**src/rtl/serial_addsub32.sv**
```systemverilog
// serial_addsub32 -- digit-serial adder/subtractor.
//
// Computes a+b (sub=0) or a-b (sub=1) over WIDTH bits, DIGIT bits per clock,
// so an operation takes N = WIDTH/DIGIT RUN cycles plus one DONE cycle.
// Subtraction is a + ~b + 1, with the +1 entering as the initial carry.
//
// Ports:
//   clk, rst_n      clock, asynchronous active-low reset
//   start, sub      request / operation select (sampled only while busy=0)
//   a, b            operands (sampled with start)
//   busy            high from the cycle after acceptance through the done cycle
//   done            one-cycle pulse; result and flags valid
//   result          sum/difference mod 2^WIDTH (changes only on entry to DONE)
//   cout            carry out of MSB (for sub: 1 = no borrow)
//   overflow        two's-complement signed overflow
//   zero            result == 0 (only when ADDSUB_ZERO_FLAG_EN is defined)
//
// Build option: define ADDSUB_ZERO_FLAG_EN to add the zero output.
module serial_addsub32 #(
    parameter int WIDTH = 32,
    parameter int DIGIT = 4
) (
    input  logic             clk,
    input  logic             rst_n,
    input  logic             start,
    input  logic             sub,
    input  logic [WIDTH-1:0] a,
    input  logic [WIDTH-1:0] b,
    output logic             busy,
    output logic             done,
    output logic [WIDTH-1:0] result,
    output logic             cout,
`ifdef ADDSUB_ZERO_FLAG_EN
    output logic             zero,
`endif
    output logic             overflow
);

    localparam int N  = WIDTH / DIGIT;
    localparam int CW = (N > 1) ? $clog2(N) : 1;
    localparam int SW = WIDTH - DIGIT;   // shadow holds all digits but the last
    localparam logic [CW-1:0] LAST = CW'(N - 1);

    if ((WIDTH % DIGIT) != 0 || N < 2) begin : g_param_check
        $error("serial_addsub32: DIGIT must divide WIDTH with at least two digits");
    end

    typedef enum logic [1:0] {IDLE, RUN, DONE} state_t;

    state_t            state;
    logic [WIDTH-1:0]  areg;     // operands shift right one digit per RUN cycle
    logic [WIDTH-1:0]  breg;
    logic              carry;
    logic [CW-1:0]     cnt;
    logic [SW-1:0]     shadow;   // completed digits, filled from the top down

    logic [DIGIT:0]    dsum;
    logic [WIDTH-1:0]  shadow_nxt;

    // Current digit always sits in the low DIGIT bits of the shifted operands.
    assign dsum = {1'b0, areg[DIGIT-1:0]} + {1'b0, breg[DIGIT-1:0]}
                + {{DIGIT{1'b0}}, carry};
    // After the last digit this is the full result, in place.
    assign shadow_nxt = {dsum[DIGIT-1:0], shadow};

    always_ff @(posedge clk or negedge rst_n) begin
        if (!rst_n) begin
            state    <= IDLE;
            areg     <= '0;
            breg     <= '0;
            carry    <= 1'b0;
            cnt      <= '0;
            shadow   <= '0;
            busy     <= 1'b0;
            done     <= 1'b0;
            result   <= '0;
            cout     <= 1'b0;
            overflow <= 1'b0;
`ifdef ADDSUB_ZERO_FLAG_EN
            zero     <= 1'b0;
`endif
        end else begin
            done <= 1'b0;
            case (state)
                IDLE: begin
                    if (start) begin
                        areg  <= a;
                        breg  <= sub ? ~b : b;
                        carry <= sub;
                        cnt   <= '0;
                        busy  <= 1'b1;
                        state <= RUN;
                    end
                end
                RUN: begin
                    areg   <= areg >> DIGIT;
                    breg   <= breg >> DIGIT;
                    carry  <= dsum[DIGIT];
                    shadow <= shadow_nxt[WIDTH-1:DIGIT];
                    cnt    <= cnt + CW'(1);
                    if (cnt == LAST) begin
                        // Low digit of areg/breg now holds the original MSBs.
                        result   <= shadow_nxt;
                        cout     <= dsum[DIGIT];
                        overflow <= (areg[DIGIT-1] == breg[DIGIT-1]) &&
                                    (dsum[DIGIT-1] != areg[DIGIT-1]);
`ifdef ADDSUB_ZERO_FLAG_EN
                        zero     <= (shadow_nxt == '0);
`endif
                        done     <= 1'b1;
                        state    <= DONE;
                    end
                end
                DONE: begin
                    busy  <= 1'b0;
                    state <= IDLE;
                end
                default: state <= IDLE;
            endcase
        end
    end

endmodule
```
**config.mk**
```make
export PLATFORM = asap7
export DESIGN_NAME = serial_addsub32
export DESIGN_NICKNAME = d
export VERILOG_FILES = /design/src/rtl/serial_addsub32.sv
export SDC_FILE = /design/constraint.sdc
export NUM_CORES = 1
export LEC_CHECK = 0
export CORE_MARGIN = 2.5
export CORE_UTILIZATION = 55
export CORNER = BC
export CTS_CLUSTER_SIZE = 24
export DETAILED_ROUTE_END_ITERATION = 12
export DONT_BUFFER_PORTS = 1
export PLACE_DENSITY = 0.77
export SETUP_SLACK_MARGIN = 50.0
export SLEW_MARGIN = 20
export SYNTH_ARGS = -nofsm -noshare
export SYNTH_HDL_FRONTEND = slang
export SYNTH_SLANG_ARGS = --single-unit
```
**constraint.sdc**
```tcl
# times in ps, capacitances in fF
create_clock -name clk -period 520 [get_ports clk]
set_clock_uncertainty 10 [all_clocks]
set_input_delay 78 -clock clk [delete_from_list [all_inputs] [get_ports clk]]
set_output_delay 78 -clock clk [all_outputs]
set_load 1 [all_outputs]
```
* Word-level counts from Yosys, hierarchy flattened
Index checks and enable logic that the tools add are counted.
Storage, ports and cells: register bits after elaboration 134, bits in latches 0, RAM bits 0, ROM bits 0, input bits 68, output and inout port bits 36, word-level logic and storage cells 46, memories kept 0
Operators by class: $add $sub $neg 3, $mul 0, div/mod/pow operators 0, order comparisons 0, eq/ne operators 7, shifts and indexed selects 0, mux-type cells 16, bitwise operators 1, reductions and logical operators 8
Operators with widths (count):
- case mux 32 bit (2 select lines) | 2
- two-way mux 32 bit | 3
- NOT 32 bit | 1
- AND reduction 2 bit | 4
- case mux 3 bit (2 select lines) | 1
- adder 4 x 4 -> 5 bit | 1
- adder 5 x 1 -> 5 bit | 1
- two-way mux 1 bit | 4
- two-way mux 2 bit | 2
- inequality test 2 bit (second input constant) | 2
- case mux 1 bit (2 select lines) | 2
- case mux 2 bit (2 select lines) | 1
- nonzero test 2 bit | 2
- adder 3 x 1 -> 3 bit (second input constant) | 1
- equality test 3 bit (second input constant) | 1
- two-way mux 3 bit | 1
- equality test 2 x 1 -> 1 bit (second input constant) | 1
- equality test 2 bit (second input constant) | 1
- zero test 2 bit | 1
- equality test 1 bit | 1
- logical AND 1 bit | 1
- inequality test 1 bit | 1

* Depth between registers and ports, before layout
Gate-level depths: netlist (run 1).
depth after elaboration 4, depth in mapped cells 9

* Worst setup path after synthesis (run 1)
OpenSTA, ideal clock, no wires.
kind register to register, start register areg[0], end register shadow[26], library setup time 15.2 ps, arrival 188.5 ps, path slack 306.3 ps, stages on the path, launching flop included 9, path buffers 0, period minus slack after synthesis 213.7 ps, cells stage by stage DFFASRHQNx1 -> INVx1 -> FAx1 -> INVx1 -> FAx1 -> XNOR2x2 -> XNOR2x2 -> AND2x2 -> AOI21x1
On the way: cells in the longest elaborated chain, start to end 2
RTL lines:
- start, declared | RTL line 51 | logic [WIDTH-1:0] areg;
- start signal, assigned | RTL line 96 | areg <= areg >> DIGIT;
- adder 4 x 4 -> 5 bit | RTL line 61 | assign dsum = {1'b0, areg[DIGIT-1:0]} + {1'b0, breg[DIGIT-1:0]}
- adder 5 x 1 -> 5 bit | RTL line 62 | + {{DIGIT{1'b0}}, carry};
- end signal, assigned | RTL line 99 | shadow <= shadow_nxt[WIDTH-1:DIGIT];
- end, declared | RTL line 55 | logic [SW-1:0] shadow;
Every way passes these cells. A chain may end at the register's enable or synchronous reset.

* Final worst setup path (run 1)
start register state[0], end register areg[17]
On the way: cells in the longest elaborated chain, start to end 3
RTL lines:
- start, declared | RTL line 50 | state_t state;
- start signal, assigned | RTL line 68 | state <= IDLE;
- start signal, assigned | RTL line 92 | state <= RUN;
- start signal, assigned | RTL line 111 | state <= DONE;
- equality test 2 x 1 -> 1 bit or zero test 2 bit (tied branches) | RTL line 84 | case (state)
- nonzero test 2 bit (no line) or inequality test 2 bit (tied branches)
- AND reduction 2 bit (no line)
Parallel ways exist; a longest one is shown, timed or not.

==> results of run 1 <==
-- placed cells by master (no fill, tap or decap), types with 4 or more instances in the layout --
cell	Yosys	final
OA21x2	37	37
OAI22x1	28	28
XOR2x2	5	5
OR3x1	27	27
BUFx2	36	5
XNOR2x2	31	31
INVx3	0	5
MAJx2	4	4
OA211x2	29	29
DFFASRHQNx1	134	134
TIEHIx1	1	134
BUFx10	0	16
OA22x2	26	26
AND3x1	26	26
AO32x1	9	9
AOI21x1	56	56
NAND2x1	37	37
INVx1	80	80
BUFx3	7	4
AND2x2	4	4
OAI21x1	4	4
INVx4	1	4
-- power by group through the flow --
stage	clock, W	sequential [W]	combinational (W)
2_1_floorplan	0	0.000774	0.000811
3_3_place_gp	0	0.000809	0.000798
3_5_place_dp	0	0.000812	0.000812
4_1_cts	0.000395	0.000804	0.000821
5_1_grt	0.000408	0.000814	0.000858
6_report	0.000391	0.000804	0.000816
-- what timing repair did --
action,in CTS,in global routing
resized for setup,0,0
hold buffers,3,0
hold endpoints to repair,44,0
setup buffers,0,0
-- cell usage after synthesis --
| library cell | instances | area, µm² |
|---|---|---|
| MAJx2 | 4 | 0.525 |
| AOI22x1 | 1 | 0.146 |
| XOR2x2 | 5 | 0.802 |
| OAI21x1 | 4 | 0.467 |
| AO22x1 | 3 | 0.394 |
| NAND2x1 | 37 | 3.24 |
| OR4x1 | 2 | 0.204 |
| AOI211x1 | 2 | 0.350 |
| BUFx3 | 7 | 0.612 |
| BUFx12f | 3 | 0.787 |
| AOI21x1 | 56 | 6.53 |
| OA211x2 | 29 | 3.38 |
| BUFx6f | 5 | 0.729 |
| DFFASRHQNx1 | 134 | 50.8 |
| AO21x1 | 1 | 0.0875 |
| INVx1 | 80 | 3.50 |
| AND2x2 | 4 | 0.350 |
| OR3x1 | 27 | 2.36 |
| XNOR2x2 | 31 | 4.97 |
| OA21x2 | 37 | 3.78 |
| OAI22x1 | 28 | 4.08 |
| OA22x2 | 26 | 3.79 |
| NOR2x1 | 1 | 0.0875 |
| BUFx4f | 2 | 0.233 |
| FAx1 | 2 | 0.408 |
| AO32x1 | 9 | 1.05 |
| AND3x1 | 26 | 2.27 |
| BUFx2 | 36 | 2.62 |
| TIEHIx1 | 1 | 0.0437 |
| INVx4 | 1 | 0.0875 |
| INVx2 | 2 | 0.117 |
| OR5x1 | 1 | 0.117 |
-- worst max-delay path, cell delays in order (launching register included) --
cell         delay (ps)
DFFASRHQNx1          90
INVx2                58
OA21x2               89
OA211x2              66
AOI21x1              11
-- final timing paths --
| kind | start | to | slack [ps] | cells after the start |
|---|---|---|---|---|
| worst max-delay path | state[0] | areg[17] | 169 | 4 |
| min in group asynchronous | rst_n | result[29] | 30 | 1 |
| max in group asynchronous | rst_n | areg[11] | 417 | 1 |
| worst min register to register | breg[17] | breg[17] | 28 | 1 |
| worst max register to register | state[0] | areg[17] | 169 | 4 |
| worst min-delay path | a[31] | areg[31] | 9 | 1 |
-- layer usage --
layer | track usage [%] | wire length [µm] | vias to the layer above
M7 | 0 | 0 | -
M6 | 0 | 0 | 0
M5 | 2.89 | 105 | 0
M4 | 4.05 | 250 | 85
M3 | 12.4 | 888 | 355
M2 | 13.2 | 604 | 3304
M1 | - | - | 2136
-- area by class of cell --
| class | instances | share of cell area, % |
|---|---|---|
| Tie cell | 134 | 5.42 |
| Clock buffer | 22 | 3.84 |
| Multi-Input combinational cell | 336 | 36.4 |
| Tap cell | 96 | 2.59 |
| Timing Repair Buffer | 7 | 0.526 |
| Inverter | 83 | 3.43 |
| Clock inverter | 10 | 0.769 |
| Sequential cell | 134 | 47.0 |
-- cell families after synthesis --
group,Yosys count
compound gates,196
xor+xnor,36
fa+ha+maj,6
buf+inv,136
flops,134
other cells,1
simple gates,98
-- sequential cells by signal (all words and copies together), names as in the netlist --
signal and count:
areg 32, busy 1, shadow 28, state 2
overflow 1, breg 32, done 1, carry 1
cout 1, result 32, cnt 3
-- through the flow --
stage                     hold WS (ps)  power [W]  area (µm²)  util (%)
after floorplan                   26.6    0.00159         105         -
after global placement            27.8    0.00161         103      59.5
after detailed placement          28.2    0.00162         103      59.5
after CTS                         7.74    0.00202         108      62.5
after global routing              5.42    0.00208         108      62.5
final                             8.59    0.00201         108      62.5
==> results_dict.tcl, run 1 <==
set metrics [dict create \
    cts_tree "done" \
    placeableCoreArea_um2 173 \
    slew_violations 0 \
    yosys_warnings 1 \
    pwr-share-comb_pct 40.6 \
    post-place-cells 787 \
    initial_core_util_pct 57.2 \
    power_frac_seq_pct 40.0 \
    grt_max_degree 67 \
    powerDensity_mw_per_mm2 18600 \
    instances_no_fill 822 \
    syn_area_um2 98.9 \
    cts_buffer_depth 2 \
    worstPathMaxFanout 56 \
    grt_pass1_vias 5481 \
    ys_types 32 \
    dr.pass1.iters 4 \
    synth_adder_area_share_pct 0.943 \
    final_nets 783 \
    cts.clk_slew.worst_paths_ps 12 \
    htree_levels 4 \
    arrival_ps 387 \
    drc_errors 0 \
    p_switching_w 0.000726 \
    synth_comb_area_leader "compound AO/OA/AOI/OAI gates" \
    grt_pass1_wl_mm 2.91 \
    drtAntennaViolNets 0 \
    start_kind "flip-flop" \
    synthSimpleGateAreaFrac_pct 8.73 \
    viasPerCell 7.15 \
    yosysSeqAreaShare_pct 51.3 \
    hold_viol 0 \
    fp-row-count 48 \
    cap_violations 0 \
    fp.dieW_um 18.4 \
    cts_buffers 17 \
    insertion_delay_ps 62 \
    via_count 5880 \
    setup_violations 0 \
    seq_area_um2 50.8 \
    min_period_over_period_pct 67.5 \
    pre_cts_ws_ps 169 \
    fin_tns_setup_ps 0 \
    routed_wirelength_mm 1.85 \
    fillers 904 \
    fin_crit_ps 351 \
    io_pins 104 \
    netlist_instances 607 \
    tightest_slew_ps 205 \
    crit_path_end_kind "flip-flop" \
    antenna_cells 0 \
    grt_usage_pct 6.58 \
    clockRootBuffer "BUFx4" \
    status "complete, no violations" \
    cts_sinks 134 \
    syn_area_per_cell_um2 0.163 \
    synthXorXnorAreaFrac_pct 5.84 \
    synth-seq-cells 134 \
    syn_to_final_growth_pct 9.29 \
    drt-initial-drc-count 220 \
    wl_per_cell_um 2.25 \
    synth_compound_area_share_pct 24.3 \
    port_buffers 0 \
    fmax_ghz 2.85 \
    overflow 0 \
    path_class "reg -> reg" \
    ir_worst_vdd_uv 5450 \
    setup_slack_ps 169 \
    crit_required_ps 556 \
    clockPowerShare_pct 19.4 \
    hp-class "in -> reg" \
    multi_input_area_um2 39.4 \
    rsz0062_at_grt "no" \
    drive_gt1_share_pct 24.5 \
    p_int_w 0.00128 \
    dieArea_um2 339 \
    place_congestion 0.566 \
    relSlewSlack_pct 35.9 \
    die_h_um 18.4 \
    power.leakage_nw 48.7 \
    dp_hpwl_mm 1.27 \
    swShare_pct 36.1 \
]
(Power assumes the default switching activity.)
==> run 2, diff against run 1 <==
==> constraint.sdc (replaced) <==
# times in ps, capacitances in fF
create_clock -name clk -period 340 [get_ports clk]
set_clock_uncertainty 10 [all_clocks]
set_input_delay 51 -clock clk [delete_from_list [all_inputs] [get_ports clk]]
set_output_delay 51 -clock clk [all_outputs]
set_load 1 [all_outputs]
==> results_dict.tcl, run 2 (synthesis gave the netlist of run 1 again) <==
set metrics [dict create \
    cts.clk_slew.worst_paths_ps 11 \
    grt_max_degree 135 \
    reg2reg_depth 3 \
    arrival_ps 297 \
    worstPathMaxFanout 66 \
    place_congestion 0.552 \
    initial_core_util_pct 57.2 \
    dr.pass1.iters 4 \
    grt_usage_pct 6.73 \
    fmax_ghz 3.82 \
    fin_crit_ps 262 \
    dp_hpwl_mm 1.30 \
    die_h_um 18.4 \
    rr_endpoint "result[5]" \
    status "complete, but fails checks" \
    tightest_slew_ps 243 \
    dieArea_um2 339 \
    grt_pass1_wl_mm 3.03 \
    cts_buffer_depth 2 \
    m4WireLength_um 239 \
    critical_path.max_stage_delay_ps 61 \
    instances_no_fill 891 \
    cap_violations 0 \
    layout_common_cells "DFFASRHQNx1 (134), TIEHIx1 (134), INVx1 (80)" \
    cts_tree "done" \
    cts_buffers 17 \
    crit_slowest_cell "DFFASRHQNx1" \
    placed_cell_area_um2 103 \
    hp-class "in -> async" \
    final_nets 853 \
    relSlewSlack_pct 24.2 \
    drt-initial-drc-count 316 \
    ir_worst_vdd_uv 7520 \
    power.leakage_nw 52.3 \
    reg_top3 "areg (32), breg (32), result (32)" \
    hold_viol 1 \
    crit_required_ps 375 \
    start_kind "flip-flop" \
    viasPerCell 7.02 \
    rsz0062_at_grt "no" \
    post-place-cells 790 \
    via_count 6253 \
    overflow 0 \
    powerDensity_mw_per_mm2 27400 \
    htree_levels 4 \
    crit_path_end_kind "flip-flop" \
    fp.dieW_um 18.4 \
    m2_length_um 627 \
    path_class "reg -> reg" \
    min_period_over_period_pct 76.9 \
    drc_errors 0 \
    hold_buffers 55 \
    final_cell_area_um2 113 \
    cts_sinks 134 \
    antenna_cells 0 \
    clockRootBuffer "BUFx4" \
    cts_setup_buffers 0 \
    drtAntennaViolNets 0 \
    crit_chain "OR5x1, INVx4, OA21x2" \
    io_pins 104 \
    placeableCoreArea_um2 173 \
    port_buffers 0 \
    insertion_delay_ps 62 \
    wl_m3_um 957 \
    reg2reg_setup_slack_ps 78 \
    drive_gt1_share_pct 31.1 \
    routed_wirelength_mm 1.92 \
    grt_pass1_vias 5833 \
    timing.rr.start "cnt[0]" \
    fin_hold_ws_ps -1.51 \
    slew_violations 0 \
    violations "hold timing" \
    setup_violations 0 \
    fp-row-count 48 \
    fin_tns_setup_ps 0 \
    syn_to_final_growth_pct 14.7 \
    wl_per_cell_um 2.15 \
]
==> run 2: how the worst max path moves through the flow <==
stage	start	to	slack, ps
finish	cnt[0]	result[5]	78
global route	state[0]	areg[5]	71
CTS	state[0]	areg[5]	88
detailed placement	cnt[0]	overflow	90
global placement	state[0]	areg[7]	97
floorplan	areg[0]	shadow[26]	126
==> run 2: final cells by class <==
| cell class | instances | area (µm²) |
|---|---|---|
| flip-flops and latches | 134 | 50.8 |
| tie cells | 134 | 5.86 |
| multi-input cells | 336 | 39.4 |
| well taps | 96 | 2.80 |
| inverters | 83 | 3.70 |
| clock inverters | 10 | 0.831 |
| repair buffers | 77 | 5.88 |
| clock buffers | 21 | 4.18 |
| fillers | 804 | 59.4 |
==> run 2: critical path, delay by kind of cell, from the launching register on <==
family / cells / cell delay [ps]
compound gates: 1 / 33
buf+inv: 1 / 38
flops: 1 / 61
simple gates: 1 / 58
==> run 2: stage by stage <==
stage,setup WS (ps),hold WS [ps],util (%),power [W]
after floorplan,126,24.1,-,0.00242
after global placement,97.4,27.7,59.7,0.00246
after detailed placement,89.8,28.3,59.7,0.00249
after CTS,88.4,0.125,65.0,0.00312
after global routing,70.5,0.179,65.6,0.00322
final,78.5,-1.51,65.6,0.00311
==> run 2: per-layer routing <==
layer,share of wire (%),vias to the layer above,GRT usage [%]
M7,0,-,0
M1,-,2275,-
M3,50,433,13.3
M2,33,3468,13.8
M5,4.7,0,2.83
M4,12,77,3.20
M6,0,0,0
==> run 2: where the power goes <==
part	switching, W	internal, W	total, W
Sequential	0.000221	0.000988	0.00121
Clock	0.000248	0.000360	0.000608
Combinational	0.000661	0.000636	0.00130
Total	0.00113	0.00198	0.00311
==> run 3, diff against run 2 <==
--- a/config.mk
+++ b/config.mk
@@ -5,6 +5,7 @@
 export SDC_FILE = /design/constraint.sdc
 export NUM_CORES = 1
 export LEC_CHECK = 0
+export ABC_AREA = 1
 export CORE_MARGIN = 2.5
 export CORE_UTILIZATION = 55
 export CORNER = BC
==> constraint.sdc (replaced) <==
# times in ps, capacitances in fF
create_clock -name clk -period 258 [get_ports clk]
set_clock_uncertainty 10 [all_clocks]
set_input_delay 38.7 -clock clk [delete_from_list [all_inputs] [get_ports clk]]
set_output_delay 38.7 -clock clk [all_outputs]
set_load 1 [all_outputs]
==> results_dict.tcl, run 3 <==
set metrics [dict create \
    status "complete, no violations" \
    powerDensity_mw_per_mm2 35200 \
    setup_violations 0 \
    cts_sinks 134 \
    io_pins 104 \
    place_congestion 0.544 \
    viasPerCell 6.57 \
    hold_viol 0 \
    final_nets 995 \
    synth_top_area_share_pct 51.6 \
    final_common_cell "BUFx2" \
    fin_crit_ps 203 \
    m2_length_um 641 \
    initial_core_util_pct 56.9 \
    fin_tns_setup_ps 0 \
    dieArea_um2 338 \
    relSlewSlack_pct 44.5 \
    layout_common_cells "BUFx2 (150), AO21x1 (138), DFFASRHQNx1 (134), TIEHIx1 (134), NOR2x1 (122)" \
    grt_usage_pct 7.27 \
    placed_cell_area_um2 105 \
    drtAntennaViolNets 0 \
    utilization_pct 70.5 \
    drc_errors 0 \
    wl_m3_mm 1.02 \
    m4WireLength_um 273 \
    routed_wirelength_mm 2.04 \
    yosys-top-cells-count "AO21x1 (138), DFFASRHQNx1 (134), NOR2x1 (122)" \
    ys_types 26 \
    fp-row-count 48 \
    final_cell_area_um2 122 \
    via_count 6791 \
    post-place-cells 847 \
    cts.clk_slew.worst_paths_ps 11 \
    power.leakage_nw 54.7 \
    port_buffers 0 \
    syn_area_per_cell_um2 0.153 \
    htree_levels 4 \
    drive_gt1_share_pct 27.7 \
    dp_hpwl_mm 1.32 \
    overflow 0 \
    yosysSeqAreaShare_pct 51.6 \
    instances_no_fill 1033 \
    tightest_slew_ps 178 \
    hp-class "in -> async" \
    min_period_over_period_pct 78.8 \
    yosys_warnings 1 \
    cts_tree "done" \
    netlist_instances 644 \
    cts_buffers 17 \
    die_h_um 18.4 \
    start_kind "flip-flop" \
    cts_buffer_depth 2 \
    crit_path_end_kind "flip-flop" \
    grt_pass1_wl_mm 3.23 \
    ys_top_cells_by_area "DFFASRHQNx1 (52%), AO21x1 (12%), NOR2x1 (11%)" \
    pre_cts_ws_ps 43.3 \
    syn_to_final_growth_pct 23.8 \
    async_flop_share_pct 100 \
    placeableCoreArea_um2 173 \
    setup_slack_ps 54.6 \
    yosysTopAreaCell "DFFASRHQNx1" \
    grt_max_degree 135 \
    fp.dieW_um 18.4 \
    dr.pass1.iters 4 \
    arrival_ps 249 \
    path_class "reg -> reg" \
    ys.flop_type "DFFASRHQNx1" \
    antenna_cells 0 \
    synth-seq-cells 134 \
    synth_most_common_cell "AO21x1" \
    crit_required_ps 304 \
    reg_top3 "areg (32), breg (32), result (32)" \
    fmax_ghz 4.92 \
    syn_area_um2 98.4 \
    rsz0062_at_grt "yes" \
    wl_per_cell_um 1.97 \
    grt_pass1_vias 6328 \
    slew_violations 0 \
    worstPathMaxFanout 20 \
    clockRootBuffer "BUFx4" \
    ir_worst_vdd_uv 10200 \
    cap_violations 0 \
    drt-initial-drc-count 206 \
    insertion_delay_ps 61 \
]
==> run 3: changes by cell type after synthesis, moves of 19 or more <==
cell	before	now
AOI21x1	56	5
OA22x2	26	0
OA21x2	37	0
NOR2x1	1	122
NAND2x1	37	5
XOR2x2	5	34
AO21x1	1	138
OAI21x1	4	30
OR3x1	27	0
OA211x2	29	0
INVx1	80	61
AND3x1	26	7
XNOR2x2	31	0
==> run 3: cells by family (layout without fill, tap and decap cells) <==
| group | after synthesis | after routing | share of synthesized area [%] |
|---|---|---|---|
| other | 1 | 134 | 0.0444 |
| AOI/OAI and AO/OA | 221 | 221 | 22.9 |
| and+or+nand+nor | 142 | 142 | 12.7 |
| DFF | 134 | 134 | 51.6 |
| adders and majority gates | 2 | 2 | 0.415 |
| buffers and inverters | 110 | 270 | 6.79 |
| xor gates and xnor gates | 34 | 34 | 5.54 |
==> run 3: area by class of cell <==
class                   instances  area, µm²
clock buffers                  21       4.08
clock inverters                10      0.860
fillers                       794       51.0
inverters                      65       2.96
multi-input cells             399       40.9
flip-flops and latches        134       50.8
well taps                      96       2.80
tie cells                     134       5.86
repair buffers                174       13.6
==> run 3: power breakdown <==
part           total (W)  switching, W  internal [W]
clock network   0.000791      0.000329      0.000462
logic            0.00195       0.00103      0.000918
registers        0.00156      0.000285       0.00127
==> run 3: timing repair <==
| item | CTS | global route |
|---|---|---|
| hold buffers | 146 | 4 |
| pin swaps | 2 | 1 |
| endpoints found under the hold margin | 201 | 5 |
| endpoints found under the setup margin | 38 | 7 |
| setup buffers | 5 | 0 |
==> run 3: per-stage QoR <==
step                hold slack (ps)  power, W
floorplan                      11.8   0.00311
finish                         4.00   0.00429
CTS                          0.0754   0.00429
global route                   2.26   0.00444
global placement               19.8   0.00325
detailed placement             19.7   0.00327
==> run 3: critical path: stages, from the launching register on <==
cell         delay, ps
DFFASRHQNx1         46
INVx2               16
NOR2x2              16
INVx4               20
BUFx6f              24
NOR2x1              10
AO21x1              17
BUFx2               13
AO21x1              15
==> run 3: routing by layer <==
metal	share of wire [%]	up-vias	track usage [%]
M1	-	2525	-
M2	31	3704	14.8
M3	50	485	14.4
M4	13	77	3.50
M5	5.1	0	2.95
M6	0	0	0
M7	0	-	0
==> run 3: worst paths after layout <==
path                           from        end  slack [ps]  depth (start not counted)
setup / recovery           state[1]   areg[22]          55                          8
hold / removal                rst_n  result[6]           4                          3
setup reg to reg           state[1]   areg[22]          55                          8
hold reg to reg            breg[14]   breg[14]          29                          1
max in group asynchronous     rst_n    areg[8]         177                          3
min in group clk              a[31]   areg[31]           6                          4
